## config.mk

```make
export PLATFORM = ihp-sg13g2
export DESIGN_NAME = la_iogpio
export DESIGN_NICKNAME = d
export VERILOG_FILES = /design/src/rtl/la_iogpio.sv
export SDC_FILE = /design/constraint.sdc
export NUM_CORES = 1
export LEC_CHECK = 0
export BUFFER_PORTS_ARGS = -buffer_cell sg13g2_buf_2
export CAP_MARGIN = 10
export CORE_UTILIZATION = 55
export CTS_CLUSTER_SIZE = 8
export DETAILED_ROUTE_END_ITERATION = 7
export PLACE_DENSITY = 0.79
export SYNTH_ARGS = -nofsm -noshare
export SYNTH_HDL_FRONTEND = slang
export SYNTH_SLANG_ARGS = --single-unit
```

## constraint.sdc

```tcl
create_clock -name clk -period 3.4 [get_ports clk]
set_input_delay 0.17 -clock clk [delete_from_list [all_inputs] [get_ports clk]]
set_output_delay 0.17 -clock clk [all_outputs]
set_load 0.01 [all_outputs]
```

## src/rtl/la_iogpio.sv

```systemverilog
// GPIO controller for an array of bidirectional pads: register file driving pad controls,
// synchronized and glitch-filtered inputs, and sticky rising-edge interrupts.
module la_iogpio #(
  parameter int unsigned N    = 8,
  parameter int unsigned FILT = 3,
  parameter int unsigned FW   = 4
) (
  input  logic         clk,
  input  logic         reset,
  input  logic         reg_wen,
  input  logic         reg_ren,
  input  logic [2:0]   reg_addr,
  input  logic [N-1:0] reg_wdata,
  output logic [N-1:0] reg_rdata,
  output logic         reg_rvalid,
  output logic         irq,
  output logic [N-1:0] pad_a,
  output logic [N-1:0] pad_oe,
  output logic [N-1:0] pad_ie,
  output logic [N-1:0] pad_pe,
  output logic [N-1:0] pad_ps,
  input  logic [N-1:0] pad_z
);

  localparam logic [2:0] A_DOUT   = 3'd0;
  localparam logic [2:0] A_OE     = 3'd1;
  localparam logic [2:0] A_IE     = 3'd2;
  localparam logic [2:0] A_PE     = 3'd3;
  localparam logic [2:0] A_PS     = 3'd4;
  localparam logic [2:0] A_IRQEN  = 3'd5;
  localparam logic [2:0] A_STATUS = 3'd6;
  localparam logic [2:0] A_DIN    = 3'd7;

  logic [N-1:0] irqen;
  logic [N-1:0] status;
  logic [N-1:0] status_next;
  logic [N-1:0] w1c;
  logic [N-1:0] s1;
  logic [N-1:0] s2;
  logic [N-1:0] din;
  logic [N-1:0] din_next;
  logic [N-1:0] rd_mux;

  // Configuration registers; pad controls are the register flops themselves.
  always_ff @(posedge clk or posedge reset) begin
    if (reset) begin
      pad_a  <= '0;
      pad_oe <= '0;
      pad_ie <= '0;
      pad_pe <= '0;
      pad_ps <= '0;
      irqen  <= '0;
      status <= '0;
    end else begin
      if (reg_wen) begin
        case (reg_addr)
          A_DOUT:  pad_a  <= reg_wdata;
          A_OE:    pad_oe <= reg_wdata;
          A_IE:    pad_ie <= reg_wdata;
          A_PE:    pad_pe <= reg_wdata;
          A_PS:    pad_ps <= reg_wdata;
          A_IRQEN: irqen  <= reg_wdata;
          default: ;
        endcase
      end
      status <= status_next;
    end
  end

  // Sticky status: a rising edge in the same cycle as a W1C clear keeps the bit set.
  always_comb begin
    w1c = '0;
    if (reg_wen && (reg_addr == A_STATUS)) begin
      w1c = reg_wdata;
    end
    status_next = (status & ~w1c) | (din_next & ~din & irqen);
  end

  assign irq = |(status & irqen);

  // Two-flop synchronizer, gated by the input enable, then the filtered value.
  always_ff @(posedge clk or posedge reset) begin
    if (reset) begin
      s1  <= '0;
      s2  <= '0;
      din <= '0;
    end else begin
      s1  <= pad_z & pad_ie;
      s2  <= s1;
      din <= din_next;
    end
  end

  generate
    if (FILT == 0) begin : g_nofilt
      assign din_next = s2;
    end else begin : g_filt
      localparam logic [FW-1:0] CNT_LAST = FW'(FILT - 1);
      logic [N-1:0][FW-1:0] cnt;
      logic [N-1:0][FW-1:0] cnt_next;

      // din follows s2 only after FILT consecutive differing edges.
      always_comb begin
        din_next = din;
        cnt_next = cnt;
        for (int unsigned i = 0; i < N; i++) begin
          if (s2[i] == din[i]) begin
            cnt_next[i] = '0;
          end else if (cnt[i] == CNT_LAST) begin
            din_next[i] = s2[i];
            cnt_next[i] = '0;
          end else begin
            cnt_next[i] = cnt[i] + FW'(1);
          end
        end
      end

      always_ff @(posedge clk or posedge reset) begin
        if (reset) begin
          cnt <= '0;
        end else begin
          cnt <= cnt_next;
        end
      end
    end
  endgenerate

  always_comb begin
    rd_mux = '0;
    case (reg_addr)
      A_DOUT:   rd_mux = pad_a;
      A_OE:     rd_mux = pad_oe;
      A_IE:     rd_mux = pad_ie;
      A_PE:     rd_mux = pad_pe;
      A_PS:     rd_mux = pad_ps;
      A_IRQEN:  rd_mux = irqen;
      A_STATUS: rd_mux = status;
      A_DIN:    rd_mux = din;
      default:  rd_mux = '0;
    endcase
  end

  // Read data sampled from pre-edge register values, so a same-cycle write is not seen.
  always_ff @(posedge clk or posedge reset) begin
    if (reset) begin
      reg_rdata  <= '0;
      reg_rvalid <= 1'b0;
    end else begin
      reg_rvalid <= reg_ren;
      if (reg_ren) begin
        reg_rdata <= rd_mux;
      end
    end
  end

endmodule
```

== Word level (Yosys, flattened, before mapping) ==
Index checks and enable logic that the tools add are counted.
Cells by class
  bitwise operators: 8
  add/sub/neg operators: 8
  multiplexer cells: 34
  reduce and logical (&&, ||, !) cells: 9
  eq/ne operators: 23
Operator list (number)
  4-bit 2-to-1 mux: 16
  8-bit one-hot mux with 8 select lines: 1
  8-bit bitwise AND: 5
  4-bit by 1-bit adder with 4-bit output, second input constant: 8
  4-bit by 2-bit equality test with 1-bit output, second input constant: 8
  1-bit 2-to-1 mux: 16
  8-bit inverter: 2
  3-bit equality test, second input constant: 4
  2-bit AND reduction: 6
  1-bit equality test: 8
  8-bit 2-to-1 mux: 1
  8-bit OR: 1
  8-bit OR reduction: 1
  3-bit by 2-bit equality test with 1-bit output, second input constant: 2
  3-bit by 1-bit equality test with 1-bit output, second input constant: 1
  3-bit logical NOT: 1
  1-bit logical AND: 1
Word-level totals
  logic and storage cells: 102
  register bits: 121

== Depth between registers and ports, before layout ==
Gate-level depths: netlist of the first run.
  depth in word-level cells: 6
  depth in mapped cells: 6

== Worst setup path after synthesis of the first run ==
OpenSTA, ideal clock, no wires.
  kind: input port to flip-flop
  start: input port reg_addr[0]
  end: register irqen[7]
  arrival time: 742 ps
  stages: 5
  path buffers: 2
  slack: 2536 ps
  cell sequence: buf_8 nor2b_2 and3_1 buf_8 mux2_1
On the way
  cells in the longest elaborated chain, start to end: 2
RTL lines
  start, declared: RTL line 12  | input logic [2:0] reg_addr,
  3-bit equality test: RTL line 56  | case (reg_addr)
  2-bit AND reduction (no line)
  end signal, assigned: RTL line 62  | A_IRQEN: irqen <= reg_wdata;
  end, declared: RTL line 34  | logic [N-1:0] irqen;
No other way between the ends.
A chain may end at the register's enable or synchronous reset.

== Worst setup path after layout of the first run ==
  start: register irqen[3]
  end: output port irq
On the way
  cells in the longest elaborated chain, start to end: 2
RTL lines
  8-bit bitwise AND: RTL line 79  | assign irq = |(status & irqen);
  8-bit OR reduction: RTL line 79
  end, declared: RTL line 16  | output logic irq,
No other way between the ends.

==> impl_metrics.ini, run 1 <==
[run_status]
status = finished, violations left
violations = fanout limit

[logic_synthesis]
syn_nets = 494
synth.largest_area_cell = dfrbpq_1
synth_flop_cell = dfrbpq_1
synthDominantCellAreaShare_pct = 59.7
synth_common_cells = dfrbpq_1 (121), mux2_1 (53), nand2_1 (44)
synth_most_common_cell = dfrbpq_1
syn_inst = 471
ys_warn_count = 1
synthTopCellsByArea = dfrbpq_1 (60%), mux2_1 (9.7%), nand2_1 (3.2%)
yosysSeqAreaShare_pct = 59.7
synth_cell_types = 28
ys_ff_latch = 121
syn_area_per_cell_um2 = 21.1
netlist_area_um2 = 9930

[timing]
rsz0062_at_grt = no
drv_fanout = 1
finalSetupViolations = 0
hold_viol_final = 0
tightest_slew_ps = 507
period_needed_ps = 1270
report.final.slew_viol_count = 0
slew_headroom_pct = 79.8
fmax_ghz = 0.787
setup_tns_ps = 0
min_period_over_period_pct = 37.4
fin_skew_ps = 7.64

[routing]
drt_iter0_drc = 320
first_pass_iters = 5
ant_nets = 0
drt-total-wl_um = 18600
viasPerCell = 6.46
num_vias = 4085
post-route-drc-count = 0
wl_per_cell_um = 29.5

[cells_and_area]
nFillCells = 801
final_cell_count_no_fill = 632
area_delta_synth_final_pct = 17.7
antenna_cells = 0
nets = 650
drive_gt1_share_pct = 21.4
final_core_util_pct = 66.0

[power_and_ir_drop]
comb_power_share_pct = 13.4
power.internal_mw = 3.32
pwr-share-clk_pct = 26.7
switchingPower_uw = 885
p_seq_share_pct = 59.9
powerDensity_nw_per_um2 = 360
p_leak_nw = 461
p_sw_share_pct = 21.1
ir_drop_mv = 3.24

[worst_setup_path]
worst_ep_required_time_ps = 3230
reg2reg_from = g_filt.cnt[9]
critical_path_class = register to output pin
reg2reg_depth = 4
reg2reg_slack_ps = 2480
r2r-end = status[2]
endpoint_kind = output pin
worst_setup_path_start_kind = register
critPathMaxFanout = 4
worstPathArrival_ps = 1100
startpoint = irqen[3]

[cts]
cts_tree = done
clock_sinks = 121
clockBufferDepth = 3
cts_buffers = 49
root_buffer = buf_4
clk_latency_ps = 430
ctsHtreeMaxLevel = 5
clk_pin_slew_worst_paths_ps = 40

[global_routing]
antenna_found_initial = 0
grt_max_degree = 17
grt_pass1_vias = 4309
grtUsageTotal_pct = 9.15
grt.overflow.total = 0
grt_pass1_wl_um = 29600

[floorplanning]
num_rows = 35
pin_count = 73
taps = 0
fp.dieArea_um2 = 28700
start_util_pct = 56.0
core_area_um2 = 17700
dieWidth_um = 169
die-height_um = 169

[worst_hold_path]
hold_depth = 4
hold_path_end = pad_oe[0]
min_path_type = input pin to register
hold_start = reg_addr[2]

[place]
place_inst = 559
gp_congestion = 0.500
dp.final_hpwl_um = 13400
portBuffers = 72

[run]
max-cap-violations = 0
==> worst max-delay path: stages (launching register included) <==
cell and delay, ps:
dfrbpq_1 230, a22oi_1 130, nand4_1 190, buf_2 130
==> sequential cells by signal (all words and copies together) (netlist names) <==
register and cells:
din 8, g_filt.cnt 32, irqen 8, pad_a 8
pad_ie 8, pad_oe 8, pad_pe 8, pad_ps 8
reg_rdata 8, reg_rvalid 1, s1 8, s2 8
status 8
==> stage by stage <==
stage	hold WS, ps	power, mW	area (um^2)	setup slack (ps)
after floorplan	184	2.85	9930	950
after global placement	185	3.06	10500	1980
after detailed placement	186	3.09	10500	1900
after CTS	54.7	4.21	11700	2110
after global routing	46.3	4.38	11700	2060
final	69.8	4.20	11700	2130
==> per-layer routing <==
metal | routed length (um) | global-route usage, % | vias up
Metal1 | - | - | 2056
Metal4 | 765 | 0.0955 | 2
Metal5 | 18 | 0 | -
Metal3 | 8110 | 14.2 | 128
Metal2 | 9730 | 23.2 | 1899
==> area by class of cell <==
cell class              count  area (um^2)  share of cell area [%]
flip-flops and latches    121         5930                    50.7
multi-input cells         297         3490                    29.9
repair buffers            123         1180                    10.1
clock buffers              49          856                    7.33
inverters                  35          191                    1.63
clock inverters             7         38.1                   0.326
==> what timing repair did <==
item | in CTS | in global routing
setup buffers | 0 | 0
endpoints found under the hold margin | 47 | 0
hold buffers | 17 | 0
resized for setup | 0 | 0
==> how the worst max path moves through the flow <==
stage / end / slack (ps) / cells after the start
finish: irq / 2130 / 3
global route: irq / 2060 / 3
CTS: irq / 2110 / 3
detailed placement: g_filt.cnt[30] / 1900 / 6
global placement: g_filt.cnt[30] / 1980 / 6
floorplan: din[0] / 950 / 1
==> cell families after synthesis <==
family                 count (synthesis)  synth area share, %
AO/OA/AOI/OAI                         74                 7.82
XOR/XNOR                              32                 4.68
buffers and inverters                 53                 5.08
flip-flops                           121                 59.7
multiplexers                          53                 9.69
AND/OR/NAND/NOR                      138                 13.0
==> power groups by stage <==
stage | Combinational [mW] | Sequential [mW] | Clock, mW
floorplan | 0.352 | 2.50 | 0
global placement | 0.530 | 2.53 | 0
detailed placement | 0.550 | 2.54 | 0
CTS | 0.568 | 2.52 | 1.13
global route | 0.623 | 2.55 | 1.20
finish | 0.565 | 2.52 | 1.12
==> cells in the final DEF, fill, tap and decap left out, drive strengths merged, types with 10 or more instances in the layout <==
cell           n
nand2         46
nor3          16
inv           42
xnor2         16
a22oi         17
nand3         12
dfrbpq       121
nor2          19
dlygate4sd3   17
mux2          53
and2          10
xor2          16
buf          155
o21ai         34
Note: power is estimated with default switching activity, not from simulation.
==> run 2: changes to the inputs <==
- clock period: 3.4 -> 1.25 ns (I/O delays scaled with it)
==> run 2 against run 1 <==
  * The run still ends with fanout limit unresolved
  * Count of clock-buffer cells in the layout is the same
  * Die area is the same
  * Cell count grew 2.1%
  * Wire length shrank 1.6%
  * Critical path type unchanged
  * Largest cell class unchanged
  * Highest routed layer unchanged
==> impl_metrics.ini, run 2 (synthesis gave the netlist of run 1 again) <==
[worst_setup_path]
path_cells = a22oi_1 -> nand4_1 -> buf_2
critPathMaxFanout = 4
worstPathArrival_ps = 1070
slowest_stage = dfrbpq_1
worst_ep_required_time_ps = 1190
r2r-end = status[2]
reg2reg_from = g_filt.cnt[9]
endpoint_kind = output pin
worst_setup_path_start_kind = register
reg2reg_slack_ps = 360
worst_path_largest_cell_delay_ps = 220
critical_path_class = register to output pin
reg2reg_depth = 4

[cts]
clock_sinks = 121
clk_latency_ps = 430
cts_hold_buf = 20
postCtsSetupBuffers = 0
root_buffer = buf_4
ctsHtreeMaxLevel = 5
clk_pin_slew_worst_paths_ps = 30
cts_buffers = 49
cts_resized = 0
cts_tree = done
clockBufferDepth = 3

[worst_hold_path]
hold_path_end = reg_rdata[0]
hold_start = reg_addr[0]
min_path_type = input pin to register
hold_depth = 4

[global_routing]
grt.overflow.total = 0
grt_pass1_wl_um = 29200
grtUsageTotal_pct = 9.03
grt.busiest_layer = Metal2
metal4_usage_pct = 0.0796
grt_max_degree = 17
use_metal3_pct = 14.1
metal2_usage_pct = 22.9
antenna_found_initial = 0
grt_pass1_vias = 4288

[routing]
wl_per_cell_um = 28.4
wl_metal4_um = 770
viasPerCell = 6.38
drt-metal2-wl_um = 9470
num_vias = 4113
ant_nets = 0
drt-total-wl_um = 18300
first_pass_iters = 4
drt_iter0_drc = 226
metal3_length_um = 8080
post-route-drc-count = 0

[timing]
fin_skew_ps = 9.76
drv_fanout = 1
finalSetupViolations = 0
slew_headroom_pct = 85.2
setup_tns_ps = 0
report.final.slew_viol_count = 0
hold_viol_final = 0
fmax_ghz = 0.880
tightest_slew_ps = 372
rsz0062_at_grt = no
min_period_over_period_pct = 90.9
period_needed_ps = 1140

[run_status]
status = finished, violations left
violations = fanout limit

[floorplanning]
num_rows = 35
core_area_um2 = 17700
fp.dieArea_um2 = 28700
taps = 0
pin_count = 73
die-height_um = 169
start_util_pct = 56.0
dieWidth_um = 169

[power_and_ir_drop]
power_mw = 11.4
powerDensity_nw_per_um2 = 965
ir_drop_mv = 18.8
p_leak_nw = 450

[cells_and_area]
final_cell_mix = dfrbpq_1 (121), buf_2 (77), mux2_1 (53)
area_delta_synth_final_pct = 19.2
nets = 663
regMostFlops = g_filt.cnt
largest_reg_flops = 32
drive_gt1_share_pct = 21.9
final_core_util_pct = 66.8
antenna_cells = 0
final_common_cell = dfrbpq_1

[place]
gp_congestion = 0.512
portBuffers = 72
dp.final_hpwl_um = 13500

[run]
max-cap-violations = 0
-- run 2: changes by cell type in the layout (fill, tap and decap cells not counted) --
cell           previous run  this run
buf_4                    33        34
inv_4                     0         1
dlygate4sd3_1            17        21
buf_1                    33        37
inv_1                    42        41
buf_2                    73        77
-- run 2: worst max path at each step --
| stage | startpoint | end | slack [ps] | depth (start not counted) |
|---|---|---|---|---|
| 2_1_floorplan | reset | din[0] | 460 | 1 |
| 3_3_place_gp | reg_addr[0] | reg_rdata[6] | 240 | 7 |
| 3_5_place_dp | reg_addr[2] | reg_rdata[5] | 160 | 7 |
| 5_1_grt | irqen[4] | irq | 8 | 3 |
| 4_1_cts | irqen[3] | irq | 90 | 3 |
| 6_report | irqen[5] | irq | 110 | 3 |
-- run 2: final cells by class --
cell class	count	area [um^2]
clock inverter	7	38.1
sequential	121	5930
timing repair buffer	136	1320
multi-input combinational	297	3490
fill	809	5880
clock buffer	49	856
inverter	35	196
-- run 2: report_power, final --
group / switching, mW / internal (mW)
registers: 0.529 / 6.32
logic: 0.742 / 0.802
clock network: 1.12 / 1.91
-- run 2: per-stage QoR --
stage                     hold slack, ps  setup slack, ps  area, um^2  instances
after detailed placement             178              157       10600        568
after global routing               0.750             7.70       11800        645
after CTS                           1.38             93.2       11800        644
after global placement               178              236       10600        568
after floorplan                     94.7              455        9930        471
final                               26.8              114       11800        645
-- run 2: critical path, delay by kind of cell (launching register included) --
kind | cells | cell delay, ps
AND/OR/NAND/NOR | 1 | 170
AO/OA/AOI/OAI | 1 | 140
flip-flops | 1 | 220
buffers and inverters | 1 | 120
-- run 2: per-layer routing --
metal,vias up,share of wire (%)
Metal2,1895,52
Metal1,2074,-
Metal5,-,0.022
Metal4,2,4.2
Metal3,142,44
==> run 3: changes to the inputs <==
- CORE_MARGIN: unset -> 20
- CORE_UTILIZATION: 55 -> 57
- PLACE_DENSITY: 0.79 -> 0.81
==> run 3 against run 2 <==
  * Core utilization increased by 3.4 points
  * The flow still finishes with violations (fanout limit)
  * Critical path type unchanged
  * Clock power about the same
  * Worst setup slack improved by 33 ps
  * Flip-flop and latch count unchanged
  * Clock skew increased by 1.3 ps
  * Register-to-register slack got worse by 30 ps
  * Maximum frequency increased by 3.0%
==> impl_metrics.ini, run 3 (synthesis gave the netlist of run 1 again) <==
[floorplanning]
start_util_pct = 58.7
die-height_um = 172
fp.dieArea_um2 = 29600
pin_count = 73
dieWidth_um = 172
num_rows = 34
taps = 0
core_area_um2 = 16900

[timing]
fin_skew_ps = 11.1
tightest_slew_ps = 351
rsz0062_at_grt = no
setup_tns_ps = 0
slew_headroom_pct = 86.0
report.final.slew_viol_count = 0
drv_fanout = 1
finalSetupViolations = 0
hold_viol_final = 0
fmax_ghz = 0.907
min_period_over_period_pct = 88.2
period_needed_ps = 1100

[routing]
drt_iter0_drc = 215
first_pass_iters = 4
ant_nets = 0
wl_per_cell_um = 29.8
num_vias = 4180
viasPerCell = 6.45
drt-total-wl_um = 19300
post-route-drc-count = 0

[global_routing]
grtUsageTotal_pct = 9.12
grt_pass1_vias = 4384
grt_max_degree = 17
antenna_found_initial = 0
grt.overflow.total = 0
grt_pass1_wl_um = 30100

[run_status]
violations = fanout limit
status = finished, violations left

[cts]
clockBufferDepth = 3
clk_pin_slew_worst_paths_ps = 30
clk_latency_ps = 430
clock_sinks = 121
cts_resized = 0
cts_buffers = 49
cts_tree = done
root_buffer = buf_4
ctsHtreeMaxLevel = 5
postCtsSetupBuffers = 0
cts_hold_buf = 21

[cells_and_area]
final_cell_count_no_fill = 648
nets = 666
regArea_um2 = 5930
multiInputGateArea_um2 = 3490
final_cell_mix = dfrbpq_1 (121), buf_2 (75), mux2_1 (53)
drive_gt1_share_pct = 21.5
regMostFlops = g_filt.cnt
antenna_cells = 0
final_common_cell = dfrbpq_1
nFillCells = 728
largest_reg_flops = 32
area_delta_synth_final_pct = 19.6
final_core_util_pct = 70.2

[power_and_ir_drop]
comb_power_share_pct = 13.7
power.internal_mw = 9.04
switchingPower_mw = 2.45
ir_drop_mv = 13.8
p_seq_share_pct = 59.7
powerDensity_nw_per_um2 = 967
p_sw_share_pct = 21.3
pwr-share-clk_pct = 26.6
p_leak_nw = 403

[worst_setup_path]
path_cells = a22oi_1 -> nand4_1 -> buf_2
startpoint = irqen[5]
worst_path_largest_cell_delay_ps = 210
worstPathArrival_ps = 1040
critPathCapture = irq
cp_num_cells = 3
critPathMaxFanout = 4
critPathTopFamily = flip-flops
r2r-end = status[1]
slowest_stage = dfrbpq_1
reg2reg_from = g_filt.cnt[5]
worst_setup_path_start_kind = register
reg2reg_slack_ps = 330
path_buf_inv = 1
worst_ep_required_time_ps = 1190
critical_path_class = register to output pin
reg2reg_depth = 4
endpoint_kind = output pin

[place]
place_inst = 570
gp_congestion = 0.532
dp.final_hpwl_um = 14200
portBuffers = 72

[worst_hold_path]
min_path_type = input pin to register

[run]
max-cap-violations = 0
[run 3: cell types whose count changed in the layout (fill, tap and decap cells not counted), sizes merged]
cell	change
buf	+2
dlygate4sd3	+1
[run 3: per-stage QoR]
stage / total power, mW / setup slack [ps] / hold WS [ps] / area (um^2)
2_1_floorplan: 7.73 / 455 / 94.7 / 9930
3_3_place_gp: 8.32 / 222 / 179 / 10600
3_5_place_dp: 8.42 / 176 / 177 / 10600
4_1_cts: 11.5 / 106 / 0.971 / 11900
5_1_grt: 12.0 / 34.6 / 121 / 11900
6_report: 11.5 / 147 / 139 / 11900
[run 3: how the worst min path moves through the flow]
| stage | start | endpoint | slack (ps) | cells after the start |
|---|---|---|---|---|
| 2_1_floorplan | reg_ren | reg_rvalid | 90 | 0 |
| 3_3_place_gp | reg_ren | reg_rvalid | 180 | 1 |
| 3_5_place_dp | reg_ren | reg_rvalid | 180 | 1 |
| 4_1_cts | reg_wen | pad_oe[7] | 1 | 4 |
| 5_1_grt | reg_ren | reg_rvalid | 120 | 2 |
| 6_report | reg_ren | reg_rvalid | 140 | 2 |
[run 3: layout make-up]
cell class / count / area share, %
sequential: 121 / 49.9
multi-input combinational: 297 / 29.4
clock buffer: 49 / 7.21
clock inverter: 7 / 0.321
inverter: 35 / 1.65
timing repair buffer: 139 / 11.5
[run 3: worst register-to-register path: cells and delay by family, from the launching register on]
kind / cells / stage delay [ps]
buffers and inverters: 1 / 70
and+or+nand+nor: 3 / 510
DFF: 1 / 220
[run 3: layer usage]
layer,routed length [um],vias to the layer above,GRT usage (%)
Metal3,8190,152,13.8
Metal2,9920,1949,23.4
Metal5,25,-,0
Metal1,-,2076,-
Metal4,1180,3,0.452
[run 3: power by group through the flow]
stage                     Combinational [mW]  Sequential [mW]  Clock (mW)
after floorplan                        0.957             6.78           0
after global placement                  1.45             6.87           0
after detailed placement                1.52             6.90           0
after CTS                               1.59             6.85        3.07
after global routing                    1.74             6.93        3.29
final                                   1.57             6.86        3.06
